### config.mk
export PLATFORM = ihp-sg13g2
export DESIGN_NAME = stat_updt_sched
export DESIGN_NICKNAME = d
export VERILOG_FILES = /design/src/rtl/stat_updt_sched.sv
export SDC_FILE = /design/constraint.sdc
export NUM_CORES = 1
export LEC_CHECK = 0
export BUFFER_PORTS_ARGS = -buffer_cell sg13g2_buf_1
export CORE_MARGIN = 25
export CORE_UTILIZATION = 40
export CTS_BUF_LIST = sg13g2_buf_8
export DETAILED_ROUTE_END_ITERATION = 10
export PLACE_DENSITY = 0.7
export SLEW_MARGIN = 20
export SYNTH_ARGS = -nofsm -noshare
export SYNTH_HDL_FRONTEND = slang
export SYNTH_SLANG_ARGS = --single-unit
export TNS_END_PERCENT = 1
### constraint.sdc
create_clock -name Clock -period 1.9 [get_ports Clock]
set_input_delay 0.285 -clock Clock [delete_from_list [all_inputs] [get_ports Clock]]
set_output_delay 0.285 -clock Clock [all_outputs]
set_load 0.02 [all_outputs]
### src/rtl/stat_updt_sched.sv
// Update/read scheduler in front of the 1024-entry statistics RAM block.
// Define STAT_SCHED_OVF_FLAG_EN to enable the sticky per-requester drop flags (vUpdtOvf).
module stat_updt_sched #(
    parameter int REQ_CNT           = 4,
    parameter int INC_LEN_BIT_WIDTH = 1,
    parameter int FIFO_DEPTH        = 4
) (
    input  logic                                 Clock,
    input  logic                                 nReset,
    input  logic [REQ_CNT-1:0]                   vUpdtReq,
    input  logic [REQ_CNT*10-1:0]                vUpdtIndex,
    input  logic [REQ_CNT*INC_LEN_BIT_WIDTH-1:0] vUpdtNum,
    output logic [REQ_CNT-1:0]                   vUpdtFull,
    output logic [REQ_CNT-1:0]                   vUpdtOvf,
    input  logic                                 HostRdReq,
    input  logic [9:0]                           HostRdAddr,
    output logic                                 HostRdAck,
    output logic                                 HostRdVal,
    output logic [63:0]                          HostRdData,
    output logic                                 qStatUpdtReq,
    output logic [9:0]                           qvStatUpdtReqIndex,
    output logic [INC_LEN_BIT_WIDTH-1:0]         qvStatUpdtNum,
    output logic                                 qStatREn,
    output logic [9:0]                           qvStatRAddr,
    input  logic [63:0]                          qvStatRData
);

    localparam int ENTRY_W = 10 + INC_LEN_BIT_WIDTH;
    localparam int AW      = $clog2(FIFO_DEPTH);
    localparam int CW      = $clog2(FIFO_DEPTH) + 1;
    localparam int PW      = (REQ_CNT > 1) ? $clog2(REQ_CNT) : 1;

    logic [REQ_CNT-1:0]              pushEn;
    logic [REQ_CNT-1:0]              avail;
    logic [REQ_CNT-1:0]              popEn;
    logic [REQ_CNT-1:0][ENTRY_W-1:0] headData;
    logic                            anyAvail;
    logic                            grantEn;
    logic [PW-1:0]                   rrPtr;
    logic [PW-1:0]                   winIdx;

    generate
        for (genvar gi = 0; gi < REQ_CNT; gi++) begin : gFifo
            logic [ENTRY_W-1:0] fifoMem [FIFO_DEPTH];
            logic [AW-1:0]      wrPtr;
            logic [AW-1:0]      rdPtr;
            logic [CW-1:0]      count;
            logic [CW-1:0]      countNext;
            logic               fullReg;
            logic               isEmpty;
            logic               wrEn;
            logic               rdEn;
            logic [ENTRY_W-1:0] inEntry;

            assign inEntry      = {vUpdtIndex[10*gi +: 10],
                                   vUpdtNum[INC_LEN_BIT_WIDTH*gi +: INC_LEN_BIT_WIDTH]};
            assign isEmpty      = (count == '0);
            assign pushEn[gi]   = vUpdtReq[gi] & ~fullReg;
            assign avail[gi]    = ~isEmpty | pushEn[gi];
            assign headData[gi] = isEmpty ? inEntry : fifoMem[rdPtr];
            // Popping an empty FIFO means the same-cycle push goes straight through
            assign wrEn         = pushEn[gi] & ~(popEn[gi] & isEmpty);
            assign rdEn         = popEn[gi] & ~isEmpty;
            assign vUpdtFull[gi] = fullReg;

            always_comb begin
                countNext = count;
                if (wrEn && !rdEn) begin
                    countNext = count + CW'(1);
                end else if (!wrEn && rdEn) begin
                    countNext = count - CW'(1);
                end
            end

            always_ff @(posedge Clock) begin
                if (!nReset) begin
                    wrPtr   <= '0;
                    rdPtr   <= '0;
                    count   <= '0;
                    fullReg <= 1'b0;
                end else begin
                    if (wrEn) wrPtr <= wrPtr + AW'(1);
                    if (rdEn) rdPtr <= rdPtr + AW'(1);
                    count   <= countNext;
                    fullReg <= (countNext == CW'(FIFO_DEPTH));
                end
            end

            always_ff @(posedge Clock) begin
                if (wrEn) fifoMem[wrPtr] <= inEntry;
            end

`ifdef STAT_SCHED_OVF_FLAG_EN
            logic ovfReg;
            always_ff @(posedge Clock) begin
                if (!nReset) begin
                    ovfReg <= 1'b0;
                end else if (vUpdtReq[gi] && fullReg) begin
                    ovfReg <= 1'b1;
                end
            end
            assign vUpdtOvf[gi] = ovfReg;
`else
            assign vUpdtOvf[gi] = 1'b0;
`endif
        end
    endgenerate

    // Round-robin search starting at rrPtr
    always_comb begin : pArb
        int cand;
        cand     = 0;
        anyAvail = 1'b0;
        winIdx   = '0;
        for (int k = 0; k < REQ_CNT; k++) begin
            cand = int'(rrPtr) + k;
            if (cand >= REQ_CNT) cand = cand - REQ_CNT;
            if (!anyAvail && avail[cand]) begin
                anyAvail = 1'b1;
                winIdx   = PW'(cand);
            end
        end
    end

    assign grantEn = anyAvail & ~qStatUpdtReq;
    assign popEn   = grantEn ? (REQ_CNT'(1) << winIdx) : '0;

    always_ff @(posedge Clock) begin
        if (!nReset) begin
            qStatUpdtReq       <= 1'b0;
            qvStatUpdtReqIndex <= '0;
            qvStatUpdtNum      <= '0;
            rrPtr              <= '0;
        end else begin
            qStatUpdtReq <= grantEn;
            if (grantEn) begin
                {qvStatUpdtReqIndex, qvStatUpdtNum} <= headData[winIdx];
                rrPtr <= (winIdx == PW'(REQ_CNT - 1)) ? '0 : winIdx + PW'(1);
            end
        end
    end

    typedef enum logic [1:0] {RD_IDLE, RD_ISSUE, RD_WAIT1, RD_WAIT2} rdState_t;
    rdState_t    rdState;
    rdState_t    rdStateNext;
    logic [9:0]  rdAddrReg;
    logic [63:0] rdDataReg;

    always_ff @(posedge Clock) begin
        if (!nReset) begin
            rdState <= RD_IDLE;
        end else begin
            rdState <= rdStateNext;
        end
    end

    always_comb begin
        rdStateNext = rdState;
        qStatREn    = 1'b0;
        HostRdAck   = 1'b0;
        HostRdVal   = 1'b0;
        HostRdData  = rdDataReg;
        case (rdState)
            RD_IDLE: begin
                if (HostRdReq) rdStateNext = RD_ISSUE;
            end
            RD_ISSUE: begin
                qStatREn    = 1'b1;
                HostRdAck   = 1'b1;
                rdStateNext = RD_WAIT1;
            end
            RD_WAIT1: begin
                rdStateNext = RD_WAIT2;
            end
            RD_WAIT2: begin
                // RAM data is live this cycle; present it now and hold it afterwards
                HostRdVal   = 1'b1;
                HostRdData  = qvStatRData;
                rdStateNext = RD_IDLE;
            end
            default: rdStateNext = RD_IDLE;
        endcase
    end

    always_ff @(posedge Clock) begin
        if (!nReset) begin
            rdAddrReg <= '0;
            rdDataReg <= '0;
        end else begin
            if (rdState == RD_IDLE && HostRdReq) rdAddrReg <= HostRdAddr;
            if (rdState == RD_WAIT2) rdDataReg <= qvStatRData;
        end
    end

    assign qvStatRAddr = rdAddrReg;

endmodule

# ---- Yosys cells after proc, flatten, opt, wreduce, memory -nomap -nowiden
# Memories as Yosys holds them, arrays and structs flattened. A register that Yosys moved wholly into a read port is not among the register bits.
# Cells that the tools add are included.
dict set report classes {
  addsub 24
  order_cmp 9
  eq_ne 9
  shift 1
  n_mux 61
  bitwise 34
  reduce_logical 28
}
# operator n
set op_table {}
lappend op_table {{32-bit by 4-bit < comparator with 1-bit output, second input constant} 4}
lappend op_table {{32-bit 2-to-1 mux} 4}
lappend op_table {{64-bit 2-to-1 mux} 1}
lappend op_table {{11-bit 2-to-1 mux} 5}
lappend op_table {{2-bit 2-to-1 mux} 14}
lappend op_table {{3-bit 2-to-1 mux} 8}
lappend op_table {{11-bit binary-select mux with 2-bit select} 1}
lappend op_table {{1-bit 2-to-1 mux} 22}
lappend op_table {{2-bit by 1-bit adder with 2-bit output, second input constant} 9}
lappend op_table {{1-bit bitwise AND} 17}
lappend op_table {{1-bit inverter} 13}
lappend op_table {{3-bit by 1-bit adder with 3-bit output, second input constant} 4}
lappend op_table {{3-bit equality test, second input constant} 4}
lappend op_table {{1-bit logical AND} 12}
lappend op_table {{3-bit zero test} 4}
lappend op_table {{3-bit by 1-bit subtractor with 3-bit output, second input constant} 4}
lappend op_table {{3-bit by 3-bit subtractor with 4-bit output, second input constant} 3}
lappend op_table {{1-bit zero test} 11}
lappend op_table {{3-bit >= comparator, second input constant} 3}
lappend op_table {{1-bit binary-select mux with 2-bit select} 4}
lappend op_table {{2-bit case mux with 4 select lines} 1}
lappend op_table {{2-bit by 2-bit adder with 3-bit output, second input constant} 2}
lappend op_table {{2-bit equality test, second input constant} 3}
lappend op_table {{4-bit 2-to-1 mux} 1}
lappend op_table {{9 further kinds} 12}
dict set report totals {
  regBits 122
  mem_bits_rw 176
  in_bits 125
  output_inout_bits 97
  elab_cells 193
  n_memories 4
}
# memory words width rd rd_clocked_by_memory_dff write_ports line_no
set mem_list {}
lappend mem_list {{gFifo[0].fifoMem} 4 11 1 1 1 44} ;# logic [ENTRY_W-1:0] fifoMem [FIFO_DEPTH];
lappend mem_list {{gFifo[1].fifoMem} 4 11 1 1 1 44}
lappend mem_list {{gFifo[2].fifoMem} 4 11 1 1 1 44}
lappend mem_list {{gFifo[3].fifoMem} 4 11 1 1 1 44}

# ---- Logic depth before layout (Yosys ltp)
# Gate-level depths: netlist of run 1.
dict set report logic_depth {
  depth_word 26
  mapped_depth 12
  depth_no_buf 7
}

# ---- Worst setup path before layout of run 1
# OpenSTA, ideal clock, no wires.
dict set report synth_timing {
  path_type {reg-to-reg}
  start {reg gFifo[3].count[0]}
  end {mem gFifo[0].fifoMem[3][0] (netlist bit)}
  setup_ns 0.122
  t_arrival_ns 1.579
  required_time_ns 1.778
  path_slack_ns 0.200
  stages_incl_launch_ff 13
  n_path_buf 5
  synth_period_minus_slack_ns 1.700
  cell_sequence {dfrbpq_1 buf_4 or3_1 buf_4 nor4_2 a221oi_1 buf_4 a221oi_1 buf_4 and2_2 or3_2 buf_8 mux2_1}
}
dict set report synth_between {
  elab_chain_len 23
  elab_cells_between_ends 37
  cone_classes {shift (1); mux (23); bitwise (6); reduce/logical (7)}
}
# element line_no
set synth_rtl {}
lappend synth_rtl {{from (decl)} 47} ;# logic [CW-1:0] count;
lappend synth_rtl {{from (signal assigned)} 84} ;# count <= countNext;
lappend synth_rtl {{3-bit zero test *} 57} ;# assign isEmpty = (count == '0);
lappend synth_rtl {{1-bit inverter *} 59} ;# assign avail[gi] = ~isEmpty | pushEn[gi];
lappend synth_rtl {{1-bit bitwise OR *} 59}
lappend synth_rtl {{1-bit binary-select mux with 2-bit select} 118} ;# if (!anyAvail && avail[cand]) begin
lappend synth_rtl {{1-bit 2-to-1 mux (not written as such) (2 in series)} 118}
lappend synth_rtl {{1-bit 2-to-1 mux} 118}
lappend synth_rtl {{1-bit zero test} 118}
lappend synth_rtl {{1-bit logical AND} 118}
lappend synth_rtl {{[... 6 more ...]} n/a}
lappend synth_rtl {{2-bit 2-to-1 mux / 1-bit 2-to-1 mux (equally long branches)} 118}
lappend synth_rtl {{1-bit by 2-bit << shifter with 4-bit output / 1-bit bitwise AND (equally long branches)} {126, 125}}
lappend synth_rtl {{4-bit 2-to-1 mux *} 126} ;# assign popEn = grantEn ? (REQ_CNT'(1) << winIdx) : '0;
lappend synth_rtl {{1-bit bitwise AND *} 62} ;# assign wrEn = pushEn[gi] & ~(popEn[gi] & isEmpty);
lappend synth_rtl {{1-bit inverter *} 62}
lappend synth_rtl {{1-bit bitwise AND *} 62}
lappend synth_rtl {{1-bit 2-to-1 mux *} 90} ;# if (wrEn) fifoMem[wrPtr] <= inEntry;
lappend synth_rtl {{1-bit 2-to-1 mux (not written as such) *} 90}
lappend synth_rtl {{to (decl)} 44}
# Mark *: on every way between the ends. The rest lies on a longest branch, timed or not. The select of a mux whose other input is x is not followed.

# ---- Worst setup path in the final report of run 1
dict set report layout_timing {
  start {reg gFifo[2].count[0]}
  end {mem gFifo[2].fifoMem[0][2] (netlist bit)}
}
dict set report layout_between {
  elab_chain_len 23
  elab_cells_between_ends 37
  cone_classes {shift (1); mux (23); bitwise (6); reduce/logical (7)}
}
# element line_no
set layout_rtl {}
lappend layout_rtl {{from (decl)} 47}
lappend layout_rtl {{from (signal assigned)} 84}
lappend layout_rtl {{3-bit zero test *} 57}
lappend layout_rtl {{1-bit inverter} 59}
lappend layout_rtl {{1-bit bitwise OR} 59}
lappend layout_rtl {{1-bit binary-select mux with 2-bit select} 118}
lappend layout_rtl {{1-bit 2-to-1 mux (not written as such) (2 in series)} 118}
lappend layout_rtl {{1-bit 2-to-1 mux} 118}
lappend layout_rtl {{1-bit zero test} 118}
lappend layout_rtl {{1-bit logical AND} 118}
lappend layout_rtl {{[... 6 more ...]} n/a}
lappend layout_rtl {{2-bit 2-to-1 mux / 1-bit 2-to-1 mux (equally long branches)} 118}
lappend layout_rtl {{1-bit by 2-bit << shifter with 4-bit output / 1-bit bitwise AND (equally long branches)} {126, 125}}
lappend layout_rtl {{4-bit 2-to-1 mux} 126}
lappend layout_rtl {{1-bit bitwise AND *} 62}
lappend layout_rtl {{1-bit inverter *} 62}
lappend layout_rtl {{1-bit bitwise AND *} 62}
lappend layout_rtl {{1-bit 2-to-1 mux *} 90}
lappend layout_rtl {{1-bit 2-to-1 mux (not written as such) *} 90}
lappend layout_rtl {{to (decl)} 44}
# Marks and branches as above.

==> impl_metrics.yaml, run 1 <==
floorplanning:
  taps: 0
  die_x_um: 310
  std_cell_rows: 68
  fp.coreArea_sq_um: 66600
  initial_core_util_pct: 40.6
  die-area_sq_um: 96100
  pin_count: 222
  die_h_um: 310
setup_path:
  critPathBufInv: 3
  path_cells: "nor3_1 > a221oi_1 > a221oi_1 > buf_2 > a21oi_2 > and2_1 > nor4_2 > buf_2 > buf_8 > mux2_1"
  cp_max_fo: 8
  r2r_end: "gFifo[2].fifoMem[0][2]"
  critical_path.max_stage_delay_ns: 0.21
  worstReg2RegStart: "gFifo[2].count[0]"
  start_kind: "register"
  crit_type: "register to register"
  cp_top_family: "simple AND/OR/NAND/NOR gates"
  critPathSlowestCell: "nor3_1"
  cp_data_required_time_ns: 2.07
  reg2reg_slack_ns: 0.1
  crit_path_end_kind: "register"
  reg2reg_depth: 10
  crit_arrival_ns: 1.97
clock_network:
  clkSinkCount: 306
  cts_hold_buf: 0
  h-tree-depth: 3
  clock_latency_ns: 0.30
  cts_inserted_buffers: 48
  cts.clk_slew.worst_paths_ns: 0.03
  clock-root-buffer: "buf_8"
  cts_tree: "done"
  cts_buffer_depth: 3
place:
  post_dp_cell_area_sq_um: 31000
  port_buffers: 217
  globalplace.congestion: 0.593
  pre_cts_ws_ns: -0.0714
  hpwl_um: 42300
sta:
  fin_worst_skew_ns: 0.0172
  post-route-min-period_ns: 1.80
  rsz0062_at_grt: "yes"
  post-route-period-util_pct: 95.0
  final-setup-viol-count: 0
  drv_fanout: 0
  fmax_ghz: 0.554
  whs_ns: 0.158
  hold_viol: 0
  worst_slew_pin_slew_ns: 0.415
  setup_slack_ns: 0.0953
  final-max-slew-violation-count: 0
  relSlewSlack_pct: 83.4
power:
  p_total_mw: 20.5
  p_per_area_nw_per_um2: 637
  p_leak_nw: 2330
  peakVddDrop_mv: 8.04
logic_synthesis:
  synth_cell_types: 38
  yosys_most_used_dff: "dfrbpq_1"
  syn_area_sq_um: 27000
  ys_ff_latch: 306
  yosys-top-cells-count: "306 x dfrbpq_1, 274 x mux2_1, 79 x and2_1, 59 x buf_1"
  synth_cells: 1174
  yosysTopAreaCellShare_pct: 55.5
  yosysMostFrequentCell: "dfrbpq_1"
  yosysWarnings: 1
  synth.area.top_cells: "dfrbpq_1 55%, mux2_1 18%, mux4_1 6.6%"
  ys_seq_area_share_pct: 55.5
  yosysTopAreaCell: "dfrbpq_1"
  avgSynthCellArea_sq_um: 23.0
layout:
  nets: 1915
  multi_input_area_sq_um: 10900
  area_delta_synth_final_pct: 19.2
  fillers: 3705
  drive_gt1_share_pct: 5.92
  diodes: 0
  final-seq-area_sq_um: 15000
  final_area_sq_um: 32200
detailed_routing:
  drt_iter0_drc: 462
  drt-total-wl_um: 52800
  drt_first_pass_iters: 4
  detail_route.wl_per_cell_um: 29.5
  vias: 9992
  drcViolationCount: 0
  drtAntennaViolNets: 0
  vias_per_cell: 5.58
global_route:
  gr-total-overflow: 0
  grt_pass1_vias: 10900
  grt_util_all_layers_pct: 7.06
  grt_pass1_wl_um: 79500
  antenna_found_initial: 0
  grt_max_degree: 9
flow_run:
  maxCapViolations: 0
min_path:
  min_path_type: "input port to register"
  holdPathEnd: "qvStatRAddr[4]"
  holdCritStartpoint: "HostRdAddr[4]"
  hold_depth: 3
outcome:
  status: "finished clean"
cell families (layout without fill, tap and decap cells):
family | Yosys count | after routing | share of synthesized area, %
AO/OA/AOI/OAI | 110 | 110 | 4.16
flip-flops | 306 | 306 | 55.5
buffers and inverters | 116 | 426 | 4.01
other | 2 | 310 | 0.0537
AND/OR/NAND/NOR | 297 | 297 | 10.1
multiplexers | 321 | 321 | 25.0
XOR/XNOR | 22 | 22 | 1.18
worst max-delay path by stage:
stage	start	endpoint	cells after the start
5_1_grt	gFifo[2].count[0]	gFifo[2].fifoMem[3][3]	9
3_5_place_dp	vUpdtReq[3]	gFifo[0].fifoMem[1][10]	10
4_1_cts	gFifo[3].count[0]	gFifo[1].fifoMem[2][3]	8
6_report	gFifo[2].count[0]	gFifo[2].fifoMem[0][2]	10
2_1_floorplan	gFifo[3].count[0]	gFifo[0].fifoMem[3][0]	12
3_3_place_gp	vUpdtReq[3]	gFifo[0].fifoMem[3][6]	10
registers in the layout (all words and copies together), names as in the netlist, 4 cells and up, named ones only:
signal / cells
gFifo.count: 12
gFifo.fifoMem: 176
gFifo.fullReg: 4
gFifo.rdPtr: 8
gFifo.wrPtr: 8
qvStatRAddr: 10
qvStatUpdtReqIndex: 10
rdDataReg: 64
routing by layer:
metal / routed length (um) / GRT usage [%]
Metal5: 0 / 0
Metal4: 946 / 0.0219
Metal3: 24600 / 11.9
Metal2: 27300 / 16.8
cell type report:
| class | count | share of cell area (%) |
|---|---|---|
| Sequential cell | 306 | 46.5 |
| Multi-Input combinational cell | 750 | 34.0 |
| Tie cell | 310 | 6.98 |
| Inverter | 20 | 0.338 |
| Timing Repair Buffer | 354 | 8.49 |
| Clock inverter | 2 | 0.0394 |
| Clock buffer | 50 | 3.66 |
worst register-to-register path, stage delays in order (launching register included):
cell and delay [ns]:
dfrbpq_1 0.20, nor3_1 0.21, a221oi_1 0.17, a221oi_1 0.21, buf_2 0.15, a21oi_2 0.08
and2_1 0.12, nor4_2 0.14, buf_2 0.13, buf_8 0.10, mux2_1 0.16
timing repair:
action	CTS	global route
setup endpoints to repair	0	75
setup buffers	0	2
resized for setup	0	5
metrics by stage:
step,setup TNS (ns),utilization (%),instances
2_1_floorplan,0,-,1482
6_report,0,48.4,1792
3_5_place_dp,-2.69,46.5,1738
5_1_grt,-0.191,48.4,1792
4_1_cts,0,48.3,1790
3_3_place_gp,-0.228,46.5,1738
cell usage in the layout, fill, tap and decap left out, types with 9 or more instances in the layout:
master / n
a221oi_1: 18
nor2_1: 50
inv_1: 21
dfrbpq_1: 306
nand2_1: 50
buf_1: 321
nor3_1: 17
buf_2: 22
buf_8: 55
mux2_1: 274
o21ai_1: 34
tiehi: 306
nand4_1: 9
a21oi_1: 48
and2_1: 79
xnor2_1: 12
mux4_1: 47
nand2b_1: 14
xor2_1: 10
nor2b_1: 11
nand3_1: 27
report_power, final:
group / internal, mW / switching (mW)
Sequential: 11.4 / 0.787
Clock: 1.94 / 1.60
Combinational: 2.64 / 2.16
Total: 16.0 / 4.55
No activity file was read; power rests on OpenSTA's default activity.
==> run 2, diff against run 1 <==
--- a/config.mk
+++ b/config.mk
@@ -5,6 +5,7 @@
 export SDC_FILE = /design/constraint.sdc
 export NUM_CORES = 1
 export LEC_CHECK = 0
+export ABC_AREA = 1
 export BUFFER_PORTS_ARGS = -buffer_cell sg13g2_buf_1
 export CORE_MARGIN = 25
 export CORE_UTILIZATION = 40
==> run 2 against run 1 <==
Compared with the run above:
- final cell count rose by 42%
- largest cell class unchanged
- cell area rose by 5.7%
- non-clock buffer count rose by 108
==> impl_metrics.yaml, run 2 <==
detailed_routing:
  top_layer: "Metal5"
  drtAntennaViolNets: 0
  drt-total-wl_um: 59200
  drt_iter0_drc: 707
  drcViolationCount: 0
  vias: 13600
  drt_first_pass_iters: 5
  drt-metal2-wl_um: 29900
  metal3WireLength_um: 27600
  vias_per_cell: 5.35
  wl_metal4_um: 1760
  detail_route.wl_per_cell_um: 23.3
setup_path:
  critical_path.max_stage_delay_ns: 0.21
  crit_type: "register to register"
  reg2reg_depth: 19
  cp_max_fo: 8
  start_kind: "register"
  path_cells: "nor2_2 > nand2_2 > nor2_2 > nand2_2 > nand2_2 > nand2_1 > nand2_2 > buf_1 > nand3_1 > nand2_2 > buf_2 > nor3_2 > nand2_2 > nand2_2 > nor2_2 > nand2_2 > buf_8 > nand2_1 > o21ai_1"
  worstReg2RegStart: "gFifo[2].count[0]"
  critPathBufInv: 3
  crit_arrival_ns: 2.01
  cp_top_family: "simple AND/OR/NAND/NOR gates"
  r2r_end: "gFifo[1].fifoMem[1][2]"
  critPathSlowestCell: "dfrbpq_2"
  crit_path_end_kind: "register"
  critPathMostFrequentCell: "nand2_2"
  crit_path_start: "gFifo[2].count[0]"
  reg2reg_slack_ns: 0.04
  cp_data_required_time_ns: 2.06
  critical_path_cell_count: 19
  critical_path.endpoint: "gFifo[1].fifoMem[1][2]"
layout:
  diodes: 0
  largest_reg_flops: 176
  reg_top3: "gFifo.fifoMem: 176 flops, rdDataReg: 64 flops, gFifo.count: 12 flops"
  nets: 2664
  drive_gt1_share_pct: 9.37
  mostFrequentLayoutCell: "nand2_1"
  largest-register: "gFifo.fifoMem"
  final_core_util_pct: 49.7
  finalNonFillerCells: 2539
  mostFrequentLayoutCells: "449 x nand2_1, 379 x buf_1, 306 x tiehi"
  final_area_sq_um: 34100
  area_delta_synth_final_pct: 22.7
global_route:
  gr-total-overflow: 0
  grt_util_all_layers_pct: 7.79
  grt_pass1_wl_um: 91600
  antenna_found_initial: 0
  grt_pass1_vias: 14000
  grt_max_degree: 9
sta:
  final-max-slew-violation-count: 0
  worst_slew_pin_slew_ns: 0.309
  drv_fanout: 0
  fin_worst_skew_ns: 0.0100
  relSlewSlack_pct: 87.7
  rsz0062_at_grt: "yes"
  post-route-period-util_pct: 97.8
  final-setup-viol-count: 0
  fmax_ghz: 0.538
  post-route-min-period_ns: 1.86
  hold_viol: 0
place:
  globalplace.congestion: 0.597
  hpwl_um: 48100
  post_dp_cell_area_sq_um: 32500
  port_buffers: 217
  place_inst: 2475
logic_synthesis:
  yosys_most_used_dff: "dfrbpq_1"
  ys_seq_area_share_pct: 54.0
  syn_area_sq_um: 27800
  synth_cells: 1839
  yosys-top-cells-count: "469 x nand2_1, 306 x dfrbpq_1, 305 x o21ai_1, 195 x a21oi_1, 176 x inv_1"
  synth.area.top_cells: "dfrbpq_1 54%, nand2_1 12%, o21ai_1 10%"
  yosysTopAreaCellShare_pct: 54.0
  yosys.area_share.simple_pct: 20.1
  synth_comb_area_leader: "simple AND/OR/NAND/NOR gates"
  synth_compound_area_share_pct: 17.5
  yosysTopAreaCell: "dfrbpq_1"
  synth-xor-area-share_pct: 0.0523
  yosysMostFrequentCell: "nand2_1"
  yosysWarnings: 1
  ys_ff_latch: 306
  muxShareOfSynthArea_pct: 0
  avgSynthCellArea_sq_um: 15.1
  synth_cell_types: 29
power:
  peakVddDrop_mv: 15.3
  p_per_area_nw_per_um2: 653
  p_total_mw: 22.3
  p_leak_nw: 2300
floorplanning:
  die_h_um: 313
  std_cell_rows: 69
  die_x_um: 313
  pin_count: 222
  initial_core_util_pct: 40.5
  taps: 0
  fp.coreArea_sq_um: 68500
  die-area_sq_um: 98200
clock_network:
  clkSinkCount: 306
  cts_tree: "done"
  cts_buffer_depth: 3
  cts.clk_slew.worst_paths_ns: 0.03
  cts_inserted_buffers: 48
  clock-root-buffer: "buf_8"
  h-tree-depth: 3
  clock_latency_ns: 0.29
flow_run:
  maxCapViolations: 0
min_path:
  min_path_type: "input port to register"
  holdCritStartpoint: "vUpdtIndex[39]"
outcome:
  status: "finished clean"
-- run 2: changes by cell type in the layout (fill, tap and decap cells not counted), moves of 77 or more --
| cell | delta |
|---|---|
| o21ai_1 | +271 |
| a21oi_1 | +147 |
| nand2_1 | +399 |
| inv_1 | +155 |
| mux2_1 | -274 |
| and2_1 | -77 |
-- run 2: cell families (layout without fill, tap and decap cells) --
family / count (synthesis) / count (layout)
AOI/OAI and AO/OA: 524 / 524
xor gates and xnor gates: 1 / 1
buffers and inverters: 302 / 694
DFF: 306 / 306
other: 2 / 310
and+or+nand+nor: 704 / 704
-- run 2: how the worst min path moves through the flow --
stage                              endpoint  cells after the start
global placement             qvStatRAddr[3]                      2
CTS                 gFifo[3].fifoMem[2][10]                      3
floorplan                        rdState[0]                      1
detailed placement           qvStatRAddr[7]                      2
finish              gFifo[3].fifoMem[2][10]                      3
global route        gFifo[3].fifoMem[2][10]                      3
-- run 2: what timing repair did --
action	in CTS	in global routing
pin swaps	0	20
setup buffers	0	14
endpoints found under the setup margin	1	208
hold buffers	0	0
resized for setup	1	58
-- run 2: metrics by stage --
step	hold slack, ns	TNS [ns]	worst slack, ns
after floorplan	0.260	0	0.176
after global placement	0.275	-0.356	-0.0466
after detailed placement	0.279	-4.58	-0.0878
after CTS	0.145	0	0.00165
after global routing	0.153	-5.80	-0.0879
final	0.177	0	0.0425
-- run 2: area by class of cell --
class | count | area, sq um
multi-input combinational | 1229 | 10600
fill | 4073 | 34400
sequential | 306 | 15000
timing repair buffer | 462 | 4040
tie | 310 | 2250
inverter | 182 | 1010
clock buffer | 49 | 1160
clock inverter | 1 | 18.1
-- run 2: worst reg2reg max path, stage delays in order, from the launching register on --
cell,delay [ns]
dfrbpq_2,0.21
nor2_2,0.08
nand2_2,0.09
nor2_2,0.10
nand2_2,0.06
nand2_2,0.06
nand2_1,0.06
nand2_2,0.04
buf_1,0.07
nand3_1,0.12
nand2_2,0.08
buf_2,0.10
nor3_2,0.05
nand2_2,0.04
nand2_2,0.06
nor2_2,0.10
nand2_2,0.19
buf_8,0.14
nand2_1,0.04
o21ai_1,0.05
-- run 2: layer usage --
metal   up-vias  global-route usage, %
Metal5        -                      0
Metal4        2                  0.126
Metal1     7321                      -
Metal2     6002                   18.1
Metal3      266                   13.3
-- run 2: where the power goes --
part	total [mW]	switching [mW]	internal (mW)
clock	3.52	1.61	1.91
combinational	6.45	3.85	2.60
sequential	12.3	0.748	11.5
==> run 3, diff against run 2 <==
--- a/config.mk
+++ b/config.mk
@@ -11,7 +11,6 @@
 export CORE_UTILIZATION = 40
 export CTS_BUF_LIST = sg13g2_buf_8
 export DETAILED_ROUTE_END_ITERATION = 10
-export PLACE_DENSITY = 0.7
 export SLEW_MARGIN = 20
 export SYNTH_ARGS = -nofsm -noshare
 export SYNTH_HDL_FRONTEND = slang
==> run 3 against run 2 <==
Compared with the run above:
- cell area grew 0.80%
- core utilization rose by 0.40 points
- clock-buffer cell count is the same
- via count up 1.5%
- clock power hardly changed
- final cell count is 0.75% higher
- flip-flop and latch count unchanged
- total power grew 0.30%
- critical path depth is 1 higher
- critical path type unchanged
- clock skew rose by 0.0014 ns
==> impl_metrics.yaml, run 3 (synthesis gave the netlist of run 2 again) <==
floorplanning:
  pin_count: 222
  taps: 0
  initial_core_util_pct: 40.5
  die-area_sq_um: 98200
  die_x_um: 313
  die_h_um: 313
  std_cell_rows: 69
  fp.coreArea_sq_um: 68500
power:
  p_total_mw: 22.3
  p_per_area_nw_per_um2: 650
  p_leak_nw: 2270
  peakVddDrop_mv: 23.1
detailed_routing:
  drcViolationCount: 0
  drt-total-wl_um: 60800
  drtAntennaViolNets: 0
  vias: 13800
  drt_iter0_drc: 677
  detail_route.wl_per_cell_um: 23.8
  drt_first_pass_iters: 5
  vias_per_cell: 5.39
clock_network:
  cts_tree: "done"
  cts_inserted_buffers: 48
  clkSinkCount: 306
  cts.clk_slew.worst_paths_ns: 0.03
  cts_hold_buf: 0
  cts_buffer_depth: 3
  clock_latency_ns: 0.29
  h-tree-depth: 3
  clock-root-buffer: "buf_8"
sta:
  fin_worst_skew_ns: 0.0114
  hold_viol: 0
  fmax_ghz: 0.541
  setup_slack_ns: 0.0525
  final-setup-viol-count: 0
  final-max-slew-violation-count: 0
  drv_fanout: 0
  relSlewSlack_pct: 86.4
  post-route-period-util_pct: 97.2
  rsz0062_at_grt: "yes"
  post-route-min-period_ns: 1.85
  whs_ns: 0.181
  worst_slew_pin_slew_ns: 0.341
  finalSetupTns_ns: 0
global_route:
  grt_pass1_vias: 13900
  grt_util_all_layers_pct: 7.88
  antenna_found_initial: 0
  grt_pass1_wl_um: 92100
  grt_max_degree: 9
  gr-total-overflow: 0
layout:
  drive_gt1_share_pct: 10.3
  area_delta_synth_final_pct: 23.7
  reg_top3: "gFifo.fifoMem: 176 flops, rdDataReg: 64 flops, gFifo.count: 12 flops"
  mostFrequentLayoutCell: "nand2_1"
  largest-register: "gFifo.fifoMem"
  diodes: 0
  finalNonFillerCells: 2558
  largest_reg_flops: 176
  nets: 2683
  mostFrequentLayoutCells: "431 x nand2_1, 398 x buf_1, 306 x tiehi"
setup_path:
  crit_path_start: "gFifo[3].count[1]"
  critical_path.endpoint: "gFifo[3].count[1]"
  r2r_end: "gFifo[3].count[1]"
  crit_arrival_ns: 2.01
  start_kind: "register"
  crit_path_end_kind: "register"
  worstReg2RegStart: "gFifo[3].count[1]"
  cp_data_required_time_ns: 2.07
  reg2reg_depth: 20
  cp_max_fo: 4
  crit_type: "register to register"
  reg2reg_slack_ns: 0.05
min_path:
  min_path_type: "input port to register"
  hold_depth: 3
place:
  pre_cts_ws_ns: -0.122
  hpwl_um: 49100
  place_inst: 2486
  port_buffers: 217
  globalplace.congestion: 0.590
outcome:
  status: "finished clean"
flow_run:
  maxCapViolations: 0
==> run 3: cell count changes in the layout (fill, tap and decap cells not counted), sizes merged <==
cell / change
buf: +19
==> run 3: worst min path at each step <==
| stage | from | endpoint | slack [ns] |
|---|---|---|---|
| 4_1_cts | qvStatRData[37] | rdDataReg[37] | 0.14 |
| 6_report | vUpdtNum[3] | gFifo[3].fifoMem[2][0] | 0.18 |
| 2_1_floorplan | rdState[0] | rdState[0] | 0.26 |
| 3_5_place_dp | qvStatRAddr[1] | qvStatRAddr[1] | 0.28 |
| 5_1_grt | qvStatRData[52] | rdDataReg[52] | 0.14 |
| 3_3_place_gp | qvStatRAddr[4] | qvStatRAddr[4] | 0.27 |
==> run 3: stage by stage <==
stage	util [%]	instance area [sq um]
6_report	50.1	34300
5_1_grt	50.1	34300
4_1_cts	49.4	33800
3_5_place_dp	47.6	32600
3_3_place_gp	47.6	32600
2_1_floorplan	-	30000
==> run 3: power breakdown <==
part           internal (mW)  switching (mW)  total [mW]
Clock                   1.91            1.63        3.55
Sequential              11.5           0.750        12.3
Combinational           2.60            3.89        6.49
Total                   16.0            6.28        22.3
==> run 3: metal layers <==
layer	global-route usage (%)	vias up	wire length (um)
Metal1	-	7373	-
Metal2	19.0	6180	31900
Metal3	13.1	245	27600
Metal4	0.00868	2	1410
Metal5	0	-	5
==> run 3: critical path, stage by stage (launching register included) <==
cell and delay (ns):
dfrbpq_2 0.21, nor2_2 0.10, nand2_2 0.07, nor2_2 0.10, nand2_2 0.06, nand2_2 0.05
nand2_2 0.07, nor2_2 0.06, nand2_1 0.05, nand3_1 0.07, nand2_2 0.09, buf_1 0.09
nor3_2 0.17, buf_1 0.13, nor2_1 0.05, inv_1 0.06, nand2_2 0.06, nor2b_1 0.06
nor2_1 0.05, buf_1 0.07, nor2_1 0.05
==> run 3: area by class of cell <==
cell class	instances	area, sq um
clock buffers	49	1160
tie cells	310	2250
repair buffers	481	4210
multi-input cells	1229	10700
flip-flops and latches	306	15000
clock inverters	1	18.1
fillers	4112	34100
inverters	182	1010
==> run 3: repair_timing <==
action                                  CTS  global route
endpoints found under the setup margin    2           230
setup buffers                             3            20
resized for setup                         2            96
pin swaps                                 1            24
hold endpoints to repair                  0             0
